<file path="config.mk">
export PLATFORM = asap7
export DESIGN_NAME = keypad_scan_flat
export DESIGN_NICKNAME = d
export VERILOG_FILES = /design/src/rtl/piano_pkg.sv /design/src/rtl/keypad_scan_if.sv /design/src/rtl/keypad_debounce.sv /design/src/rtl/keypad_scan.sv /design/src/flat_wrapper.sv
export SDC_FILE = /design/constraint.sdc
export NUM_CORES = 1
export LEC_CHECK = 0
export BUFFER_PORTS_ARGS = -buffer_cell BUFx2_ASAP7_75t_R
export CORE_MARGIN = 1
export CORE_UTILIZATION = 33
export CORNER = WC
export DETAILED_ROUTE_END_ITERATION = 16
export REMOVE_ABC_BUFFERS = 1
export SYNTH_ARGS = -nofsm -noshare
export SYNTH_HDL_FRONTEND = slang
export SYNTH_SLANG_ARGS = --single-unit
</file>
<file path="constraint.sdc">
# times in ps, capacitances in fF
create_clock -name inclk -period 1170 [get_ports inclk]
set_clock_uncertainty 20 [all_clocks]
set_input_delay 292.5 -clock inclk [delete_from_list [all_inputs] [get_ports inclk]]
set_output_delay 292.5 -clock inclk [all_outputs]
set_load 10 [all_outputs]
</file>
<file path="src/rtl/piano_pkg.sv">
// -----------------------------------------------------------------------------
// piano_pkg
// Shared definitions for the electronic-piano keypad path.
//   NUM_ROWS / NUM_COLS / KEY_W : matrix geometry and key code width
//   KEY_NONE                    : 5-bit frame result meaning "no key closed"
//   deb_state_t                 : debounce FSM states
//   first_key()                 : lowest-index closed key, or KEY_NONE
// -----------------------------------------------------------------------------
package piano_pkg;

    localparam int NUM_ROWS = 4;
    localparam int NUM_COLS = 4;
    localparam int KEY_W    = 4;
    localparam int NUM_KEYS = NUM_ROWS * NUM_COLS;

    // MSB set marks "no key"; a real key keeps the MSB clear
    localparam logic [KEY_W:0] KEY_NONE = 5'b1_0000;

    typedef enum logic [1:0] {
        IDLE,
        PRESS_PEND,
        HELD,
        RELEASE_PEND
    } deb_state_t;

    // Walking from the top index down lets the lowest closed key win
    function automatic logic [KEY_W:0] first_key(input logic [NUM_KEYS-1:0] closed);
        logic [KEY_W:0] result;
        result = KEY_NONE;
        for (int i = NUM_KEYS - 1; i >= 0; i--) begin
            if (closed[i]) begin
                result = {1'b0, KEY_W'(i)};
            end
        end
        return result;
    endfunction

endpackage

</file>
<file path="src/rtl/keypad_scan_if.sv">
// -----------------------------------------------------------------------------
// keypad_scan_if
// Bundles the key matrix pins and the debounced key outputs.
//   row_in    : matrix rows, active-low, asynchronous
//   col_out   : column drive, active-low, one-hot-low
//   key_code  : debounced key code (col*4+row), 0 when no key is valid
//   key_valid : high while a debounced key is held
//   key_press : one-cycle pulse when a new key is accepted
// master = the scanner, slave = the matrix / tone-stage side.
// -----------------------------------------------------------------------------
interface keypad_scan_if;
    import piano_pkg::*;

    logic [NUM_ROWS-1:0] row_in;
    logic [NUM_COLS-1:0] col_out;
    logic [KEY_W-1:0]    key_code;
    logic                key_valid;
    logic                key_press;

    modport master (
        input  row_in,
        output col_out,
        output key_code,
        output key_valid,
        output key_press
    );

    modport slave (
        output row_in,
        input  col_out,
        input  key_code,
        input  key_valid,
        input  key_press
    );

endinterface

</file>
<file path="src/rtl/keypad_debounce.sv">
// -----------------------------------------------------------------------------
// keypad_debounce
// Debounces one full-matrix frame result per frame_done pulse and owns the
// key outputs.
//   inclk        : system clock
//   rst          : synchronous reset, active-high
//   frame_done   : one-cycle strobe, frame_result is valid
//   frame_result : lowest closed key code, or KEY_NONE
//   key_code     : debounced key code, 0 when key_valid=0
//   key_valid    : high while a debounced key is held
//   key_press    : one-cycle pulse on acceptance of a new key
// -----------------------------------------------------------------------------
module keypad_debounce
    import piano_pkg::*;
#(
    parameter int DEBOUNCE_FRAMES = 20
) (
    input  logic             inclk,
    input  logic             rst,
    input  logic             frame_done,
    input  logic [KEY_W:0]   frame_result,
    output logic [KEY_W-1:0] key_code,
    output logic             key_valid,
    output logic             key_press
);

    localparam int               CNT_W    = $clog2(DEBOUNCE_FRAMES) + 1;
    localparam logic [CNT_W-1:0] CNT_DONE = CNT_W'(DEBOUNCE_FRAMES);
    localparam logic [CNT_W-1:0] CNT_MAX  = '1;
    localparam logic [CNT_W-1:0] CNT_ONE  = CNT_W'(1);

    deb_state_t       state, state_n;
    logic [KEY_W-1:0] cand, cand_n;
    logic [KEY_W-1:0] key_code_n;
    logic [CNT_W-1:0] cnt, cnt_n, cnt_inc;
    logic             key_valid_n, key_press_n;
    logic             is_none, match_cand, match_held;

    assign is_none    = frame_result[KEY_W];
    assign match_cand = !is_none && (frame_result[KEY_W-1:0] == cand);
    assign match_held = !is_none && (frame_result[KEY_W-1:0] == key_code);
    assign cnt_inc    = (cnt == CNT_MAX) ? cnt : cnt + CNT_ONE;

    // State and output registers
    always_ff @(posedge inclk) begin
        if (rst) begin
            state     <= IDLE;
            cand      <= '0;
            cnt       <= '0;
            key_code  <= '0;
            key_valid <= 1'b0;
            key_press <= 1'b0;
        end else begin
            state     <= state_n;
            cand      <= cand_n;
            cnt       <= cnt_n;
            key_code  <= key_code_n;
            key_valid <= key_valid_n;
            key_press <= key_press_n;
        end
    end

    // Next state; nothing moves except on a frame boundary, and key_code is
    // only rewritten on entry to HELD or return to IDLE so it stays frozen
    // for the whole time key_valid is high.
    always_comb begin
        state_n     = state;
        cand_n      = cand;
        cnt_n       = cnt;
        key_code_n  = key_code;
        key_valid_n = key_valid;
        key_press_n = 1'b0;
        if (frame_done) begin
            case (state)
                IDLE: begin
                    if (!is_none) begin
                        state_n = PRESS_PEND;
                        cand_n  = frame_result[KEY_W-1:0];
                        cnt_n   = CNT_ONE;
                    end
                end
                PRESS_PEND: begin
                    if (is_none) begin
                        state_n = IDLE;
                        cnt_n   = '0;
                    end else if (match_cand) begin
                        cnt_n = cnt_inc;
                        if (cnt_inc >= CNT_DONE) begin
                            state_n     = HELD;
                            key_code_n  = cand;
                            key_valid_n = 1'b1;
                            key_press_n = 1'b1;
                        end
                    end else begin
                        cand_n = frame_result[KEY_W-1:0];
                        cnt_n  = CNT_ONE;
                    end
                end
                HELD: begin
                    if (!match_held) begin
                        state_n = RELEASE_PEND;
                        cnt_n   = CNT_ONE;
                    end
                end
                RELEASE_PEND: begin
                    if (match_held) begin
                        state_n = HELD;
                    end else begin
                        cnt_n = cnt_inc;
                        if (cnt_inc >= CNT_DONE) begin
                            state_n     = IDLE;
                            key_valid_n = 1'b0;
                            key_code_n  = '0;
                            cnt_n       = '0;
                        end
                    end
                end
                default: state_n = IDLE;
            endcase
        end
    end

endmodule

</file>
<file path="src/rtl/keypad_scan.sv">
// -----------------------------------------------------------------------------
// keypad_scan
// Scans a 4x4 active-low key matrix, one column per SCAN_DIV cycles, forms
// one result per full frame and hands it to keypad_debounce.
//   inclk : 50 MHz system clock
//   rst   : synchronous reset, active-high
//   bus   : keypad_scan_if.master (row_in, col_out, key_code, key_valid,
//           key_press)
// Parameters: SCAN_DIV (>= 4) cycles per column, DEBOUNCE_FRAMES (>= 2).
// -----------------------------------------------------------------------------
module keypad_scan
    import piano_pkg::*;
#(
    parameter int SCAN_DIV        = 50000,
    parameter int DEBOUNCE_FRAMES = 20
) (
    input  logic                 inclk,
    input  logic                 rst,
    keypad_scan_if.master        bus
);

    localparam int               DIV_W    = $clog2(SCAN_DIV);
    localparam logic [DIV_W-1:0] DIV_LAST = DIV_W'(SCAN_DIV - 1);

    logic [NUM_ROWS-1:0] row_meta, row_sync, closed_now;
    logic [DIV_W-1:0]    div_cnt;
    logic [1:0]          col_idx;
    logic [NUM_COLS-1:0] col_out_r;
    logic [11:0]         row_acc;
    logic [KEY_W:0]      frame_result;
    logic                frame_done;

    assign closed_now  = ~row_sync;
    assign bus.col_out = col_out_r;

    // Rows are sampled late in each column slot, so the synchronizer has
    // settled on the newly driven column by the time they are captured.
    // Columns 0..2 accumulate; the column 3 capture completes the frame and
    // clears the accumulator for the next one.
    always_ff @(posedge inclk) begin
        if (rst) begin
            row_meta     <= '1;
            row_sync     <= '1;
            div_cnt      <= '0;
            col_idx      <= '0;
            col_out_r    <= 4'b1110;
            row_acc      <= '0;
            frame_result <= KEY_NONE;
            frame_done   <= 1'b0;
        end else begin
            row_meta   <= bus.row_in;
            row_sync   <= row_meta;
            frame_done <= 1'b0;
            if (div_cnt == DIV_LAST) begin
                div_cnt   <= '0;
                col_idx   <= col_idx + 2'd1;
                col_out_r <= ~(NUM_COLS'(1) << (col_idx + 2'd1));
                case (col_idx)
                    2'd0: row_acc[3:0]  <= closed_now;
                    2'd1: row_acc[7:4]  <= closed_now;
                    2'd2: row_acc[11:8] <= closed_now;
                    default: begin
                        frame_result <= first_key({closed_now, row_acc});
                        frame_done   <= 1'b1;
                        row_acc      <= '0;
                    end
                endcase
            end else begin
                div_cnt <= div_cnt + DIV_W'(1);
            end
        end
    end

    keypad_debounce #(
        .DEBOUNCE_FRAMES(DEBOUNCE_FRAMES)
    ) u_debounce (
        .inclk        (inclk),
        .rst          (rst),
        .frame_done   (frame_done),
        .frame_result (frame_result),
        .key_code     (bus.key_code),
        .key_valid    (bus.key_valid),
        .key_press    (bus.key_press)
    );

endmodule
</file>
<file path="src/flat_wrapper.sv">
// flat-port wrapper written by rule: the top's interface ports become plain ports
module keypad_scan_flat import piano_pkg::*;
#(
    parameter int SCAN_DIV        = 50000,
    parameter int DEBOUNCE_FRAMES = 20
)
  (inclk, rst, bus_row_in, bus_col_out, bus_key_code, bus_key_valid, bus_key_press);
  keypad_scan_if bus_i ();
  input  logic inclk;
  input  logic rst;
  input wire logic [$bits(bus_i.row_in)-1:0] bus_row_in;
  output wire logic [$bits(bus_i.col_out)-1:0] bus_col_out;
  output wire logic [$bits(bus_i.key_code)-1:0] bus_key_code;
  output wire logic [$bits(bus_i.key_valid)-1:0] bus_key_valid;
  output wire logic [$bits(bus_i.key_press)-1:0] bus_key_press;
  assign bus_i.row_in = bus_row_in;
  assign bus_col_out = bus_i.col_out;
  assign bus_key_code = bus_i.key_code;
  assign bus_key_valid = bus_i.key_valid;
  assign bus_key_press = bus_i.key_press;
  keypad_scan #(.SCAN_DIV(SCAN_DIV), .DEBOUNCE_FRAMES(DEBOUNCE_FRAMES)) u_core (.inclk(inclk), .rst(rst), .bus(bus_i));
endmodule
</file>
==> results of run 1 <==
[registers in the layout, summed over array words and instances (netlist names)]
signal	flops
u_core.div_cnt	16
u_core.row_acc	12
u_core.u_debounce.cnt	6
u_core.frame_result	5
u_core.bus.col_out	4
u_core.row_meta	4
u_core.row_sync	4
u_core.u_debounce.cand	4
u_core.u_debounce.key_code	4
u_core.col_idx	2
u_core.u_debounce.state	2
u_core.frame_done	1
u_core.u_debounce.key_press	1
u_core.u_debounce.key_valid	1
[cell families (layout without fill, tap and decap cells)]
logic type / after synthesis / count (layout)
DFF: 66 / 66
buffers and inverters: 64 / 77
and+or+nand+nor: 143 / 143
xor gates and xnor gates: 10 / 10
AOI/OAI and AO/OA: 89 / 89
[synth_stat cells, drive strengths merged (9+ instances only)]
library cell | instances | share of area (%)
AND2 | 19 | 3.5
OAI22 | 10 | 3.0
OAI21 | 11 | 2.7
NAND2 | 40 | 7.4
OR3 | 19 | 3.5
DFFHQN | 66 | 40
OR4 | 13 | 2.8
OR2 | 11 | 2.0
OA211 | 9 | 2.2
INV | 44 | 4.0
AOI21 | 12 | 2.9
AO21 | 19 | 3.5
BUF | 20 | 3.1
AND3 | 16 | 2.9
OA21 | 12 | 2.6
OR5 | 9 | 2.2
[final cells by class]
cell class	count	area (um2)	share of cell area [%]
Clock buffer	15	2.11	4.02
Clock inverter	1	0.102	0.194
Inverter	44	1.92	3.66
Multi-Input combinational cell	242	25.4	48.3
Sequential cell	66	19.2	36.6
Tap cell	88	2.57	4.88
Timing Repair Buffer	17	1.24	2.36
[worst max-delay path, cell delays in order]
cell    delay (ps)
BUFx2           79
INVx1           90
BUFx2           90
AND2x2          70
AND3x1          49
[per-layer routing]
| metal | wire length (um) | vias to the layer above |
|---|---|---|
| M2 | 338 | 1681 |
| M6 | 0 | 0 |
| M3 | 381 | 89 |
| M4 | 42 | 20 |
| M1 | - | 1304 |
| M7 | 0 | - |
| M5 | 16 | 0 |
[power by group through the flow]
| stage | Clock (uW) | Combinational [uW] | Sequential, uW |
|---|---|---|---|
| 2_1_floorplan | 0 | 2.96 | 55.5 |
| 3_3_place_gp | 0 | 3.90 | 55.5 |
| 3_5_place_dp | 0 | 3.92 | 55.6 |
| 4_1_cts | 47.1 | 3.92 | 53.5 |
| 5_1_grt | 48.9 | 4.09 | 53.5 |
| 6_report | 46.3 | 3.89 | 53.5 |
[worst paths after layout]
path                            slack (ps)                 end  cells past startpoint
worst max-delay path                   539  u_core.div_cnt[11]                      5
worst min-delay path                    42  u_core.row_sync[3]                      1
worst max register to register         564   u_core.col_idx[1]                      7
worst min register to register          42  u_core.row_sync[3]                      1
[through the flow]
step                area [um2]  std cells  hold slack (ps)  power, uW  setup WS [ps]
finish                    52.6        473             41.9        104            539
detailed placement        50.3        457             47.9       59.5            439
global route              52.6        473             43.0        107            527
floorplan                 46.5        352             47.4       58.4            609
global placement          50.3        457             47.7       59.4            446
CTS                       52.6        473             41.8        105            542
==> impl_metrics.ini, run 1 <==
[outcome]
status = finished clean

[layout]
drive_above_1_share_pct = 25.5
final_util_pct = 36.9
final_common_cell = DFFHQNx1
finalNetCount = 386
antennaDiodeCount = 0
areaGrowthSynthToFinish_pct = 9.44
final_cell_mix = 66 x DFFHQNx1, 44 x INVx1, 39 x NAND2x1
fillers = 712

[clock_tree]
clkTransAtPathRegs_ps = 33
root_buffer = BUFx4
cts_buffers = 9
hold_buffers = 0
ctsResizeCount = 0
clock-sinks = 66
clk_latency_ps = 91
cts_tree = built
cts_buffer_depth = 2
cts_setup_buffers = 0
h-tree-depth = 3

[yosys]
synth_seq_cells = 66
ys_seq_area_share_pct = 40.1
avgSynthCellArea_um2 = 0.129
synth_area_um2 = 48.0
synthArstFlopShare_pct = 0
synth_compound_area_share_pct = 21.7
synthXorXnorAreaFrac_pct = 3.34
yosys_warnings = 1
synth_flop_cell = DFFHQNx1
yosys.area_share.adder_pct = 0
yosys.cell_types.count = 31
synthCells = 372
synth_comb_area_leader = simple AND/OR/NAND/NOR gates
synth-simple-area-share_pct = 27.7

[critical_path]
critPathLaunchType = primary input
cp-startpoint = rst
cp-end-kind = register
critPathKind = in2reg
worstReg2RegStart = u_core.div_cnt[8]
arrival_ps = 679
worst-path-max-fanout = 27
cp.required_ps = 1218

[drt]
vias = 3094
drtIter0Drc = 64
drc_errors = 0
wl_per_cell_um = 1.64
wl_um = 778
firstDrtPassIters = 2
vias_per_cell = 6.54
antenna_left = 0

[pwr]
power_density_nw_per_um2 = 1970
total_leakage_power_uw = 0.678
p_sw_uw = 21.0
power_frac_seq_pct = 51.6
comb_power_share_pct = 3.7
p_int_uw = 82.0
vdd_drop_max_mv = 0.734
clkPwrFrac_pct = 44.7
switching_share_pct = 20.3

[die]
io_pins = 16
die_w_um = 14.1
die_h_um = 14.1
die_area_um2 = 198
core_um2 = 142
num_rows = 44
start_util_pct = 33.7

[global_routing]
grtUsagem3_pct = 10.2
grt.busiest_layer = M2
grt_use_m2_pct = 11.4
grt-ovfl-total = 0
grt_util_all_layers_pct = 5.21
grt_pass1_wl_um = 1340
grt_pass1_vias = 2967
grtUsagem4_pct = 2.10
grt_max_degree = 28

[sta]
hold_viol_final = 0
maxSlewViolCount = 0
max_freq_mhz = 1590
rsz0062_at_grt = false
finalSetupViolations = 0
finalSetupTns_ps = 0
max_slew.worst_pin.slew_ps = 192
fin_crit_sh_pct = 53.9
period_needed_ps = 631
slew_headroom_pct = 39.9

[worst_hold_path]
holdCritPathClass = reg2reg
min-delay-start = u_core.row_meta[3]

[placed_design]
dp_hpwl_um = 564
gp_congestion = 0.524
io_buffers = 15

[job]
drv_cap = 0
Power figures use the tool's default switching activity.
==> run 2: changes to the inputs <==
==> constraint.sdc (replaced) <==
# times in ps, capacitances in fF
create_clock -name inclk -period 550 [get_ports inclk]
set_clock_uncertainty 20 [all_clocks]
set_input_delay 137.5 -clock inclk [delete_from_list [all_inputs] [get_ports inclk]]
set_output_delay 137.5 -clock inclk [all_outputs]
set_load 10 [all_outputs]
==> run 2 against run 1 <==
  * Combinational power grew 110%
  * Highest routed layer unchanged
  * Via count up 2.0%
  * Routed wire length up 4.1%
  * Global-route usage increased by 0.13 points
==> impl_metrics.ini, run 2 (synthesis results as in run 1) <==
[die]
die_w_um = 14.1
die_h_um = 14.1
io_pins = 16
start_util_pct = 33.7
core_um2 = 142
die_area_um2 = 198
num_rows = 44

[drt]
wl_per_cell_um = 1.66
drt-m2-wl_um = 347
vias = 3157
vias_per_cell = 6.48
dr_wl_m4_um = 52
drtIter0Drc = 88
firstDrtPassIters = 4
wl_m3_um = 393
antenna_left = 0
drc_errors = 0
wl_um = 810

[critical_path]
critPathLaunchType = register
cp-end-kind = register
critPathKind = reg2reg
slowest_stage = OR5x1
crit_top_cell = OR5x1
cp.required_ps = 596
cpPeakStageDelay_ps = 112
path_cells = OR2x2 > OR5x1 > OR5x1 > BUFx2 > OR4x1 > AOI21x1
worst-path-max-fanout = 11
arrival_ps = 569

[placed_design]
dp_hpwl_um = 590
post-place-ws_ps = 30.7
io_buffers = 15
gp_congestion = 0.530

[sta]
max_freq_mhz = 1910
finalSetupTns_ps = 0
period_needed_ps = 523
holdWs_ps = 47.8
maxSlewViolCount = 0
slew_headroom_pct = 40.8
hold_viol_final = 0
fin_crit_sh_pct = 95.0
max_slew.worst_pin.slew_ps = 190
layout_setup_ws_ps = 27.4
finalSetupViolations = 0
rsz0062_at_grt = false

[layout]
reg.largest.list = u_core.div_cnt x16, u_core.row_acc x12, u_core.u_debounce.cnt x6
finalNetCount = 400
final_util_pct = 37.2
final_common_cell = DFFHQNx1
largest_reg_flops = 16
regMostFlops = u_core.div_cnt
drive_above_1_share_pct = 28.1
areaGrowthSynthToFinish_pct = 10.4
antennaDiodeCount = 0
final_cell_mix = 66 x DFFHQNx1, 44 x INVx1, 39 x NAND2x1

[global_routing]
grt_max_degree = 18
grt_pass1_wl_um = 1350
grt-ovfl-total = 0
grt_pass1_vias = 2928
grt_util_all_layers_pct = 5.34

[clock_tree]
hold_buffers = 0
root_buffer = BUFx4
cts_tree = built
ctsResizeCount = 0
clk_latency_ps = 92
cts_buffers = 9
cts_buffer_depth = 2
h-tree-depth = 3
clkTransAtPathRegs_ps = 31
clock-sinks = 66
cts_setup_buffers = 0

[pwr]
vdd_drop_max_mv = 1.24
p_total_uw = 199
power_density_nw_per_um2 = 3750
total_leakage_power_uw = 0.685

[outcome]
status = finished clean

[worst_hold_path]
holdCritPathClass = reg2reg

[job]
drv_cap = 0
run 2: cell types whose count changed in the layout (fill, tap and decap cells not counted), sizes merged:
cell  delta
BUF     +14
run 2: through the flow:
stage,cells,cell area [um2]
6_report,487,53.0
5_1_grt,487,53.0
4_1_cts,487,53.0
3_5_place_dp,471,51.4
3_3_place_gp,471,51.4
2_1_floorplan,352,46.5
run 2: path summary, 6_finish.rpt:
path | startpoint | endpoint | slack, ps | depth (start not counted)
hold / removal | u_core.row_meta[3] | u_core.row_sync[3] | 48 | 1
hold reg to reg | u_core.row_meta[3] | u_core.row_sync[3] | 48 | 1
setup reg to reg | u_core.div_cnt[9] | u_core.row_acc[11] | 27 | 6
setup / recovery | u_core.div_cnt[9] | u_core.row_acc[11] | 27 | 6
run 2: worst max-delay path: cells and delay by family (launching register included):
family                 cells  cell delay [ps]
AND/OR/NAND/NOR            4              303
flip-flops                 1               83
buffers and inverters      1               71
AO/OA/AOI/OAI              1               19
run 2: layout make-up:
| cell class | count | area [um2] |
|---|---|---|
| Timing Repair Buffer | 31 | 2.26 |
| Sequential cell | 66 | 19.2 |
| Inverter | 44 | 1.92 |
| Tap cell | 88 | 2.57 |
| Fill cell | 694 | 89.4 |
| Clock buffer | 15 | 1.57 |
| Multi-Input combinational cell | 242 | 25.4 |
| Clock inverter | 1 | 0.0729 |
run 2: report_power, final:
part | leakage, uW | switching [uW] | internal, uW | total, uW
combinational | 0.482 | 4.22 | 3.65 | 8.36
sequential | 0.176 | 0.941 | 112 | 114
clock | 0.0268 | 38.0 | 38.7 | 76.7
total | 0.685 | 43.2 | 155 | 199
run 2: routing by layer:
| layer | vias to the layer above | GRT usage (%) | share of wire, % |
|---|---|---|---|
| M1 | 1332 | - | - |
| M2 | 1692 | 12.0 | 43 |
| M3 | 109 | 10.1 | 49 |
| M4 | 24 | 2.51 | 6.4 |
| M5 | 0 | 1.54 | 2.1 |
| M6 | 0 | 0 | 0 |
| M7 | - | 0 | 0 |
==> run 3: changes to the inputs <==
--- a/config.mk
+++ b/config.mk
@@ -10,6 +10,7 @@
 export CORE_UTILIZATION = 33
 export CORNER = WC
 export DETAILED_ROUTE_END_ITERATION = 16
+export MAX_ROUTING_LAYER = M5
 export REMOVE_ABC_BUFFERS = 1
 export SYNTH_ARGS = -nofsm -noshare
 export SYNTH_HDL_FRONTEND = slang
==> run 3 against run 2 <==
  * Worst setup slack got worse by 3.0 ps
  * Global-route usage grew 1.7 points
  * Routed wire length decreased by 0.74%
  * Via count up 0.86%
  * Hold slack got worse by 2.0 ps
  * Core utilization increased by 0.20 points
  * Highest routed layer unchanged
  * Cell area increased by 0.55%
  * Die area unchanged
  * Flip-flop and latch count unchanged
  * Non-clock buffer count stayed put
  * Sequential share of layout area fell by 0.20 points
==> impl_metrics.ini, run 3 (synthesis results as in run 1) <==
[clock_tree]
clk_latency_ps = 91
h-tree-depth = 3
root_buffer = BUFx4
clock-sinks = 66
hold_buffers = 0
ctsResizeCount = 0
cts_setup_buffers = 0
clkTransAtPathRegs_ps = 32
cts_tree = built
cts_buffer_depth = 2
cts_buffers = 9

[layout]
fin_area_um2 = 53.3
reg.largest.list = u_core.div_cnt x16, u_core.row_acc x12, u_core.u_debounce.cnt x6
regMostFlops = u_core.div_cnt
final_cell_mix = 66 x DFFHQNx1, 44 x INVx1, 39 x NAND2x1
largest_reg_flops = 16
antennaDiodeCount = 0
final_common_cell = DFFHQNx1
areaGrowthSynthToFinish_pct = 11.0
fillers = 707
finalNetCount = 400
drive_above_1_share_pct = 27.9
fin_cells = 486

[critical_path]
path_cells = OR2x2 > OR5x1 > OR5x1 > BUFx2 > OR4x1 > AOI21x1
critPathKind = reg2reg
critPathBufInv = 1
worst-path-max-fanout = 11
crit_top_cell = OR5x1
critPathLaunchType = register
arrival_ps = 571
cp-end-kind = register
cp.required_ps = 596
cpPeakStageDelay_ps = 111
slowest_stage = OR5x1
cp_top_family = simple AND/OR/NAND/NOR gates

[die]
start_util_pct = 33.7
die_w_um = 14.1
die_h_um = 14.1
num_rows = 44
die_area_um2 = 198
io_pins = 16
core_um2 = 142

[global_routing]
grtUsagem3_pct = 10.5
grt_use_m2_pct = 11.9
grt_util_all_layers_pct = 7.03
grt.busiest_layer = M2
grt-ovfl-total = 0
grt_pass1_vias = 3023
grt_max_degree = 18
grtUsagem4_pct = 2.59
grt_pass1_wl_um = 1370

[placed_design]
placed_area_um2 = 51.4
post-place-ws_ps = 31.1
dp.cells = 471
dp_hpwl_um = 589
gp_congestion = 0.576
io_buffers = 15

[pwr]
total_leakage_power_uw = 0.693
p_total_uw = 211
vdd_drop_max_mv = 1.14
power_density_nw_per_um2 = 3950

[drt]
wl_um = 804
drt-m2-wl_um = 350
wl_per_cell_um = 1.65
dr_wl_m4_um = 46
antenna_left = 0
vias_per_cell = 6.55
wl_m3_um = 393
vias = 3184
drtIter0Drc = 54
firstDrtPassIters = 2
drc_errors = 0

[sta]
hold_viol_final = 0
fin_crit_sh_pct = 95.6
rsz0062_at_grt = false
max_freq_mhz = 1900
period_needed_ps = 526
layout_setup_ws_ps = 24.4
finalSetupViolations = 0
maxSlewViolCount = 0
slew_headroom_pct = 41.4
max_slew.worst_pin.slew_ps = 187

[job]
drv_cap = 0

[worst_hold_path]
holdCritPathClass = reg2reg

[outcome]
status = finished clean
==> run 3: area by class of cell <==
class	count	area (um2)	share of cell area [%]
clock buffer	15	1.94	3.64
inverter	44	1.92	3.61
multi-input combinational	242	25.4	47.6
sequential	66	19.2	36.1
tap	88	2.57	4.81
timing repair buffer	31	2.26	4.24
==> run 3: final timing paths <==
| kind | slack, ps | endpoint | from | cells after the start |
|---|---|---|---|---|
| min reg2reg | 46 | u_core.row_sync[1] | u_core.row_meta[1] | 1 |
| min | 46 | u_core.row_sync[1] | u_core.row_meta[1] | 1 |
| max reg2reg | 24 | u_core.row_acc[10] | u_core.div_cnt[9] | 6 |
| max | 24 | u_core.row_acc[10] | u_core.div_cnt[9] | 6 |
==> run 3: routing by layer <==
layer,vias up,share of wire (%)
M7,-,0
M6,0,0
M5,0,1.7
M4,19,5.7
M3,81,49
M2,1753,44
M1,1331,-
==> run 3: power breakdown <==
part           leakage [uW]  total (uW)  internal (uW)  switching (uW)
clock network        0.0347        88.8           51.0            37.7
registers             0.176         114            112           0.947
logic                 0.482        8.33           3.65            4.19
total                 0.693         211            167            42.9
==> run 3: worst reg2reg max path: stages, from the launching register on <==
cell and delay (ps):
DFFHQNx1 85, OR2x2 46, OR5x1 79, OR5x1 111, BUFx2 71, OR4x1 70
AOI21x1 19
==> run 3: stage by stage <==
stage | util (%) | TNS, ps | hold WS (ps)
floorplan | - | -19.1 | 47.4
global placement | 36.1 | 0 | 47.5
detailed placement | 36.1 | 0 | 47.9
CTS | 37.4 | 0 | 47.3
global route | 37.4 | 0 | 48.3
finish | 37.4 | 0 | 45.8
